<file path="src/rtl/pl_ddr_rd_burst.sv">
// pl_ddr_rd_burst
//   DDR read engine. A single start pulse with a byte address and byte length
//   is split into AXI4 INCR read bursts of at most BURST_BEATS beats (4 bytes
//   each) that never cross a 4 KB boundary. Only one burst is outstanding at a
//   time. Returned beats are re-registered onto a simple valid/data stream for
//   the consumer FIFO, and a one-cycle finish pulse reports completion.
//
// Optional feature macro: PL_DDR_RD_ERR_CHK_EN
//   When defined, pl_ddr_rd_err is a sticky flag set by a non-OKAY rresp or by
//   an rlast that disagrees with the engine's own beat count. It is cleared by
//   the next accepted start. When undefined the flag is tied to 0.
//
// Ports
//   pl_clk, rst_n                 clock, synchronous active-low reset
//   pl_ddr_rd_start/addr/length   request (addr and length 4-byte aligned)
//   pl_ddr_rd_finish              one-cycle completion pulse
//   pl_ddr_rd_busy                transfer in progress
//   pl_fifo_afull                 consumer almost-full, throttles m_rready
//   m_ar*                         AXI read address channel (size 4, INCR)
//   m_r*                          AXI read data channel
//   pl_ddr_rd_en/data             registered output beat stream
//   pl_ddr_rd_err                 sticky error flag
module pl_ddr_rd_burst #(
  parameter int DATA_W      = 32,
  parameter int BURST_BEATS = 16
) (
  input  logic              pl_clk,
  input  logic              rst_n,
  input  logic              pl_ddr_rd_start,
  input  logic [31:0]       pl_ddr_rd_addr,
  input  logic [31:0]       pl_ddr_rd_length,
  output logic              pl_ddr_rd_finish,
  output logic              pl_ddr_rd_busy,
  input  logic              pl_fifo_afull,
  output logic [31:0]       m_araddr,
  output logic [7:0]        m_arlen,
  output logic              m_arvalid,
  input  logic              m_arready,
  input  logic [DATA_W-1:0] m_rdata,
  input  logic [1:0]        m_rresp,
  input  logic              m_rlast,
  input  logic              m_rvalid,
  output logic              m_rready,
  output logic              pl_ddr_rd_en,
  output logic [DATA_W-1:0] pl_ddr_rd_data,
  output logic              pl_ddr_rd_err
);

  typedef enum logic [1:0] {
    IDLE = 2'd0,
    ADDR = 2'd1,
    DATA = 2'd2,
    DONE = 2'd3
  } state_t;

  state_t              state_q, state_d;
  logic [31:0]         cur_addr_q, cur_addr_d;
  logic [31:0]         rem_beats_q, rem_beats_d;
  logic [8:0]          beat_cnt_q, beat_cnt_d;
  logic [7:0]          arlen_q, arlen_d;
  logic                zlen_q, zlen_d;
  logic                fin_q, fin_d;
  logic                en_q, en_d;
  logic [DATA_W-1:0]   data_q, data_d;

  logic                rd_acc;
  logic [31:0]         rem_next;
  logic [31:0]         addr_next;
  logic [29:0]         start_beats;
  logic                unused_bits;

  // Beats of the next burst minus one: limited by the configured maximum, the
  // beats left in the transfer and the distance to the next 4 KB boundary.
  // Only called with rem != 0, so the result is at least one beat.
  function automatic logic [7:0] burst_len(input logic [31:0] addr,
                                           input logic [31:0] rem);
    logic [31:0] beats;
    logic [31:0] to_4k;
    to_4k = (32'd4096 - {20'd0, addr[11:0]}) >> 2;
    beats = 32'(BURST_BEATS);
    if (rem < beats)   beats = rem;
    if (to_4k < beats) beats = to_4k;
    return 8'(beats - 32'd1);
  endfunction

  assign start_beats = pl_ddr_rd_length[31:2];
  assign unused_bits = ^pl_ddr_rd_length[1:0];

  assign rd_acc    = m_rvalid && m_rready;
  assign rem_next  = rem_beats_q - 32'd1;
  assign addr_next = cur_addr_q + 32'd4;

  // rready depends only on the state register and afull so that a stall
  // takes effect in the very cycle afull rises.
  assign m_rready         = (state_q == DATA) && !pl_fifo_afull;
  assign m_arvalid        = (state_q == ADDR);
  assign m_araddr         = cur_addr_q;
  assign m_arlen          = arlen_q;
  assign pl_ddr_rd_busy   = (state_q != IDLE);
  assign pl_ddr_rd_finish = fin_q;
  assign pl_ddr_rd_en     = en_q;
  assign pl_ddr_rd_data   = data_q;

`ifdef PL_DDR_RD_ERR_CHK_EN
  logic err_q, err_d;

  always_comb begin
    err_d = err_q;
    if (state_q == IDLE && pl_ddr_rd_start) begin
      err_d = 1'b0;
    end else if (state_q == DATA && rd_acc) begin
      // Burst end is owned by beat_cnt; rlast only has to agree with it.
      if (m_rresp != 2'b00 || m_rlast != (beat_cnt_q == 9'd1)) begin
        err_d = 1'b1;
      end
    end
  end

  always_ff @(posedge pl_clk) begin
    if (!rst_n) err_q <= 1'b0;
    else        err_q <= err_d;
  end

  assign pl_ddr_rd_err = err_q;
`else
  logic unused_resp;
  assign unused_resp   = ^{m_rresp, m_rlast};
  assign pl_ddr_rd_err = 1'b0;
`endif

  always_comb begin
    state_d     = state_q;
    cur_addr_d  = cur_addr_q;
    rem_beats_d = rem_beats_q;
    beat_cnt_d  = beat_cnt_q;
    arlen_d     = arlen_q;
    zlen_d      = zlen_q;
    fin_d       = 1'b0;
    en_d        = 1'b0;
    data_d      = data_q;

    case (state_q)
      IDLE: begin
        if (pl_ddr_rd_start) begin
          cur_addr_d  = pl_ddr_rd_addr;
          rem_beats_d = {2'b00, start_beats};
          if (start_beats == 30'd0) begin
            // Zero length still takes a DONE cycle; finish follows one later.
            state_d = DONE;
            zlen_d  = 1'b1;
          end else begin
            state_d = ADDR;
            zlen_d  = 1'b0;
            arlen_d = burst_len(pl_ddr_rd_addr, {2'b00, start_beats});
          end
        end
      end

      ADDR: begin
        if (m_arready) begin
          beat_cnt_d = {1'b0, arlen_q} + 9'd1;
          state_d    = DATA;
        end
      end

      DATA: begin
        if (rd_acc) begin
          beat_cnt_d  = beat_cnt_q - 9'd1;
          rem_beats_d = rem_next;
          cur_addr_d  = addr_next;
          en_d        = 1'b1;
          data_d      = m_rdata;
          if (beat_cnt_q == 9'd1) begin
            if (rem_next != 32'd0) begin
              state_d = ADDR;
              arlen_d = burst_len(addr_next, rem_next);
            end else begin
              state_d = DONE;
              fin_d   = 1'b1;
            end
          end
        end
      end

      DONE: begin
        state_d = IDLE;
        fin_d   = zlen_q;
        zlen_d  = 1'b0;
      end

      default: state_d = IDLE;
    endcase
  end

  always_ff @(posedge pl_clk) begin
    if (!rst_n) begin
      state_q     <= IDLE;
      cur_addr_q  <= '0;
      rem_beats_q <= '0;
      beat_cnt_q  <= '0;
      arlen_q     <= '0;
      zlen_q      <= 1'b0;
      fin_q       <= 1'b0;
      en_q        <= 1'b0;
      data_q      <= '0;
    end else begin
      state_q     <= state_d;
      cur_addr_q  <= cur_addr_d;
      rem_beats_q <= rem_beats_d;
      beat_cnt_q  <= beat_cnt_d;
      arlen_q     <= arlen_d;
      zlen_q      <= zlen_d;
      fin_q       <= fin_d;
      en_q        <= en_d;
      data_q      <= data_d;
    end
  end

endmodule

</file>
<file path="config.mk">
export PLATFORM = ihp-sg13g2
export DESIGN_NAME = pl_ddr_rd_burst
export DESIGN_NICKNAME = d
export VERILOG_FILES = /design/src/rtl/pl_ddr_rd_burst.sv
export SDC_FILE = /design/constraint.sdc
export NUM_CORES = 1
export LEC_CHECK = 0
export BUFFER_PORTS_ARGS = -buffer_cell sg13g2_buf_2
export CAP_MARGIN = 20
export CORE_ASPECT_RATIO = 1.2
export CORE_MARGIN = 20
export CORE_UTILIZATION = 40
export DETAILED_ROUTE_END_ITERATION = 8
export GPL_TIMING_DRIVEN = 0
export HOLD_SLACK_MARGIN = 0.02
export PLACE_DENSITY = 0.7
export SYNTH_ARGS = -nofsm -noshare
export SYNTH_HDL_FRONTEND = slang
export SYNTH_SLANG_ARGS = --single-unit
</file>
<file path="constraint.sdc">
create_clock -name pl_clk -period 2 [get_ports pl_clk]
set_clock_uncertainty 0.15 [all_clocks]
set_input_delay 0.3 -clock pl_clk [delete_from_list [all_inputs] [get_ports pl_clk]]
set_output_delay 0.3 -clock pl_clk [all_outputs]
set_load 0.01 [all_outputs]
</file>
==> results of run 1 <==
## synthesized netlist by cell type, drive strengths merged
cell type / count
xnor2: 7
nor4: 29
a22oi: 24
nand2b: 17
nand3b: 5
nor2b: 14
o21ai: 99
a21oi: 112
or2: 9
nand4: 17
a21o: 14
or4: 3
inv: 32
buf: 96
xor2: 4
and4: 7
tiehi: 1
tielo: 1
nor2: 97
nand2: 128
nand3: 36
or3: 5
and3: 10
and2: 23
nor3: 38
a221oi: 40
dfrbpq: 115
## registers in the layout (all words and copies together), names as in the netlist
register	count
rem_beats_q	32
m_araddr	32
m_arlen	5
beat_cnt_q	9
state_q	2
zlen_q	1
pl_ddr_rd_data	32
pl_ddr_rd_en	1
pl_ddr_rd_finish	1
## what timing repair did
item | CTS | global route
hold endpoints to repair | 61 | 0
gates resized for setup | 63 | 59
hold buffers | 62 | 0
setup endpoints to repair | 110 | 78
pin swaps | 30 | 30
setup buffers | 37 | 23
## worst reg2reg max path: cells and delay by family (launching register included)
family	cells	stage delay [ns]
xor+xnor	1	0.13
simple gates	5	0.77
flops	1	0.20
buf+inv	3	0.28
compound gates	4	0.61
## layer usage
metal   track usage [%]  routed length (µm)  up-vias
Metal1                -                   -     4472
Metal2             29.0               21500     4324
Metal3             16.4               18000      467
Metal4             1.34                4080        6
Metal5                0                  28        -
## power by group through the flow
stage	clock (mW)	sequential (mW)	combinational (mW)
after global placement	0	3.37	0.833
after CTS	3.38	3.36	1.00
after global routing	3.52	3.37	1.17
after floorplan	0	3.36	0.536
after detailed placement	0	3.37	0.882
final	3.39	3.36	1.08
## final cells by class
type | instances | share of cell area [%]
Tie cell | 116 | 4.25
Sequential cell | 115 | 28.5
Clock buffer | 49 | 7.60
Inverter | 32 | 0.880
Multi-Input combinational cell | 738 | 36.2
Buffer | 85 | 3.70
Clock inverter | 13 | 0.358
Timing Repair Buffer | 347 | 18.5
## cells by family after synthesis
group,count (synthesis),share of synthesized area [%]
flip-flops,115,41.6
buffers and inverters,128,7.01
AND/OR/NAND/NOR,438,28.3
AO/OA/AOI/OAI,289,21.8
other,2,0.107
XOR/XNOR,11,1.18
## worst paths after layout
check,endpoint,cells past startpoint
setup / recovery,m_arlen[3],13
hold / removal,m_araddr[10],3
setup reg to reg,m_arlen[3],13
hold reg to reg,pl_ddr_rd_data[25],2
## through the flow
step | hold slack, ns | worst slack [ns] | cell area [µm²] | util (%)
after detailed placement | 0.139 | -0.706 | 16300 | 49.6
after global routing | 0.0215 | -0.343 | 19800 | 60.1
after floorplan | 0.118 | -0.0373 | 14400 | -
after global placement | 0.135 | -0.380 | 15900 | 48.3
final | 0.0335 | -0.268 | 19800 | 60.1
after CTS | 0.0221 | -0.165 | 19400 | 58.9
==> results.ini, run 1 <==
[floorplanning]
io_pins = 183
die_area_um2 = 50200
core_um2 = 32900
tap-cell-count = 0
die_y_um = 241
rows = 52
start_util_pct = 41.1
die_w_um = 208

[timing]
slew_violations = 0
period_needed_ns = 2.27
drv_fanout = 1
finalCritPeriodShare_pct = 113
hold_viol = 0
fin_setup_tns_ns = -1.06
fmax_mhz = 441
rsz0062_at_grt = yes
finalSetupViolations = 8
fin_ws_ns = -0.268
slew_headroom_pct = 86.6
tightest_slew_ns = 0.336

[finish]
antennaDiodeCount = 0
fill_cells = 1797
layout_common_cells = buf_2, buf_1, nand2_1
drive_gt1_share_pct = 22.1
syn2layout_area_growth_pct = 46.2
multi_input_comb_area_um2 = 7150
instances_no_fill = 1495
seq_area_um2 = 5650
final_common_cell = buf_2
nNetsFinal = 1589

[cts]
insertion_delay_ns = 0.37
cts_made_buffers = 49
root_buffer = buf_8
numClockSinks = 115
htreeDepth = 5
cts_tree = built
cts.reportedPaths.clkPinSlew_ns = 0.03
clk_path_buf_depth = 3

[pwr]
seqPwrFrac_pct = 43.0
total_power_mw = 7.83
p_per_area_nw_per_um2 = 395
leakagePower_nw = 957
switching_share_pct = 21.6
comb_power_share_pct = 13.8
internal_power_mw = 6.13
power_frac_clock_pct = 43.3
ir_worst_vdd_mv = 9.56
p_sw_mw = 1.69

[placed_design]
dp_cells = 1325
dp_hpwl_um = 32900
gp_congestion = 0.572
portBuffers = 168

[routing]
wire_per_inst_um = 29.2
drt_iter0_markers = 768
vias_per_cell = 6.20
wirelength_um = 43600
drc = 0
drt.antenna.violating_nets = 0
first_pass_iters = 4
dr_total_vias = 9269

[synth]
synth_cell_types = 35
ys_seq_area_share_pct = 41.6
ys_top_cells_by_area = dfrbpq_1, a21oi_1, nand2_1, o21ai_1, nor2_1
synth_top_area_cell = dfrbpq_1
synthesis.area_um2 = 13500
syn_inst = 983
synth_seq_cells = 115
ys_warn_count = 1
avgSynthCellArea_um2 = 13.8
yosysTopAreaCellShare_pct = 41.6

[critical_path]
worstPathArrival_ns = 2.36
crit_chain = buf_8 > buf_16 > or4_1 > xnor2_1 > nor4_2 > nand4_1 > buf_2 > a221oi_1 > a21o_1 > o21ai_1 > a221oi_1 > nand3b_1 > and3_1
rr_startpoint = rem_beats_q[0]
critPathMostFrequentCell = a221oi_1
worst-path-buf-inv = 3
slowest_stage = or4_1
required_ns = 2.10
worstPathMaxFanout = 4
cp-end-kind = register
worst-setup-path-type = reg2reg
crit_path_max_incr_delay_ns = 0.24
critPathLaunchType = register
critPathLaunch = rem_beats_q[0]
critPathTopFamily = simple AND/OR/NAND/NOR gates
r2r_slack_ns = -0.27

[status]
outcome = finished, violations left
violations = fanout limit, setup timing

[min_path]
hold_path.class = in2reg
hold_start = pl_ddr_rd_addr[10]

[global_routing]
globalRoute.totalOverflow = 0
grt_pass1_wl_um = 63900
grt_usage_pct = 11.3
grt_pass1_vias = 8790
grt_antenna_before_repair = 0
grt_max_degree = 17

[run]
maxCapViolCount = 0

Power figures use the tool's default switching activity.
==> inputs of run 2 (changes only) <==
--- a/config.mk
+++ b/config.mk
@@ -11,7 +11,6 @@
 export CORE_MARGIN = 20
 export CORE_UTILIZATION = 40
 export DETAILED_ROUTE_END_ITERATION = 8
-export GPL_TIMING_DRIVEN = 0
 export HOLD_SLACK_MARGIN = 0.02
 export PLACE_DENSITY = 0.7
 export SYNTH_ARGS = -nofsm -noshare
==> results.ini, run 2 (synthesis gave the netlist of run 1 again) <==
[floorplanning]
rows = 52  ; unchanged
die_y_um = 241  ; unchanged
start_util_pct = 41.1  ; unchanged
core_um2 = 32900  ; unchanged
die_area_um2 = 50200  ; unchanged
io_pins = 183  ; unchanged
tap-cell-count = 0  ; unchanged
die_w_um = 208  ; unchanged

[cts]
cts_tree = built
insertion_delay_ns = 0.37  ; about the same
htreeDepth = 5  ; unchanged
numClockSinks = 115  ; unchanged
cts_made_buffers = 49  ; unchanged
root_buffer = buf_8
cts.reportedPaths.clkPinSlew_ns = 0.03  ; about the same
clk_path_buf_depth = 3  ; unchanged

[critical_path]
worstPathMaxFanout = 3  ; -1
rr_startpoint = rem_beats_q[6]
worstPathArrival_ns = 2.20  ; -0.16 ns
critPathLaunchType = register
required_ns = 2.09  ; about the same
worst-setup-path-type = reg2reg
cp-end-kind = register
critPathLaunch = rem_beats_q[6]

[finish]
layout_common_cells = buf_1, buf_2, nand2_1
drive_gt1_share_pct = 18.7  ; -3.5 points
nNetsFinal = 1642  ; +3.3%
syn2layout_area_growth_pct = 46.3  ; about the same
antennaDiodeCount = 0  ; unchanged
fill_cells = 1809  ; +0.67%
instances_no_fill = 1548  ; +3.5%
final_common_cell = buf_1
final_cell_area_um2 = 19800  ; about the same
final_core_util_pct = 60.1  ; about the same

[global_routing]
grt_antenna_before_repair = 0  ; unchanged
grt_max_degree = 17  ; unchanged
grt_usage_pct = 9.89  ; -1.4 points
globalRoute.totalOverflow = 0  ; unchanged
grt_pass1_wl_um = 57600  ; -9.9%
grt_pass1_vias = 8773  ; -0.19%

[min_path]
hold_start = pl_ddr_rd_length[15]
hold_path.class = in2reg

[placed_design]
gp_congestion = 0.565  ; -1.2%
portBuffers = 176  ; +4.8%
dp_hpwl_um = 29200  ; -11%
place_area_um2 = 17000  ; +3.8%
dp_cells = 1412  ; +6.6%

[routing]
wirelength_um = 38000  ; -13%
drt.antenna.violating_nets = 0  ; unchanged
first_pass_iters = 5  ; +1
wire_per_inst_um = 24.6  ; -16%
dr_total_vias = 8952  ; -3.4%
drc = 0  ; unchanged
vias_per_cell = 5.78  ; -6.7%
drt_iter0_markers = 593  ; -23%

[timing]
tightest_slew_ns = 0.283  ; -0.0529 ns
slew_headroom_pct = 88.7  ; +2.1 points
fmax_mhz = 475  ; +7.7%
finalSetupViolations = 5  ; -3
fin_ws_ns = -0.107  ; +0.162 ns
drv_fanout = 1  ; unchanged
finalCritPeriodShare_pct = 105  ; -8.1 points
slew_violations = 0  ; unchanged
period_needed_ns = 2.11  ; -0.162 ns
fin_setup_tns_ns = -0.361  ; +0.699 ns
hold_viol = 0  ; unchanged
rsz0062_at_grt = yes

[run]
maxCapViolCount = 0  ; unchanged

[status]
outcome = finished, violations left
violations = fanout limit, setup timing

[pwr]
p_per_area_nw_per_um2 = 391  ; -1.2%
total_power_mw = 7.74  ; -1.1%
leakagePower_nw = 943  ; -1.5%
ir_worst_vdd_mv = 7.84  ; -18%

[run 2: changes by cell type in the layout (fill, tap and decap cells not counted), moves of 3 or more]
cell      change
buf_1        +73
nand2_2       -3
nor2_2        -7
buf_4         -5
nand2_1       +3
nor4_2        -3
nor4_1        +3
nor2_1        +7
dfrbpq_2      -5
dfrbpq_1      +5
buf_2         -3
buf_8         -9
[run 2: what timing repair did]
| action | in CTS | in global routing |
|---|---|---|
| pin swaps | 15 | 14 |
| hold buffers | 61 | 0 |
| resized for setup | 11 | 20 |
| endpoints found under the setup margin | 5 | 18 |
| setup buffers | 8 | 6 |
| hold endpoints to repair | 65 | 0 |
[run 2: final cells by class]
class / count / area (µm²) / share of cell area, %
clock buffer: 49 / 1500 / 7.60
clock inverter: 13 / 70.8 / 0.357
inverter: 32 / 174 / 0.880
multi-input combinational: 738 / 7060 / 35.7
sequential: 115 / 5640 / 28.5
tie: 116 / 842 / 4.25
timing repair buffer: 485 / 4510 / 22.8
[run 2: layer usage]
layer   wire, µm  GRT usage (%)
Metal2     20600           25.9
Metal3     15600           14.7
Metal4      1840         0.0879
Metal5         7              0
[run 2: worst paths after layout]
path                                           end  slack [ns]  cells past startpoint
worst min register to register  pl_ddr_rd_data[30]        0.14                      2
worst max register to register          m_arlen[3]       -0.11                     11
worst max-delay path                    m_arlen[3]       -0.11                     11
worst min-delay path               rem_beats_q[13]        0.03                      3
[run 2: power breakdown]
group / switching [mW] / total [mW] / internal [mW]
clock: 0.950 / 3.34 / 2.39
combinational: 0.585 / 1.05 / 0.466
sequential: 0.0717 / 3.35 / 3.28
[run 2: critical path: stages, from the launching register on]
cell	delay [ns]
dfrbpq_2	0.18
nor4_2	0.21
buf_2	0.14
nand3_1	0.10
nor4_2	0.16
nand4_1	0.16
a221oi_1	0.18
a21o_1	0.16
o21ai_1	0.09
a221oi_1	0.22
nand3b_1	0.12
and3_1	0.11
[run 2: through the flow]
step                      hold WS, ns  worst slack, ns
after detailed placement        0.140           -0.191
final                          0.0317           -0.107
after global routing           0.0233           -0.261
after CTS                      0.0204          -0.0769
after floorplan                 0.118          -0.0373
after global placement          0.136           -0.154
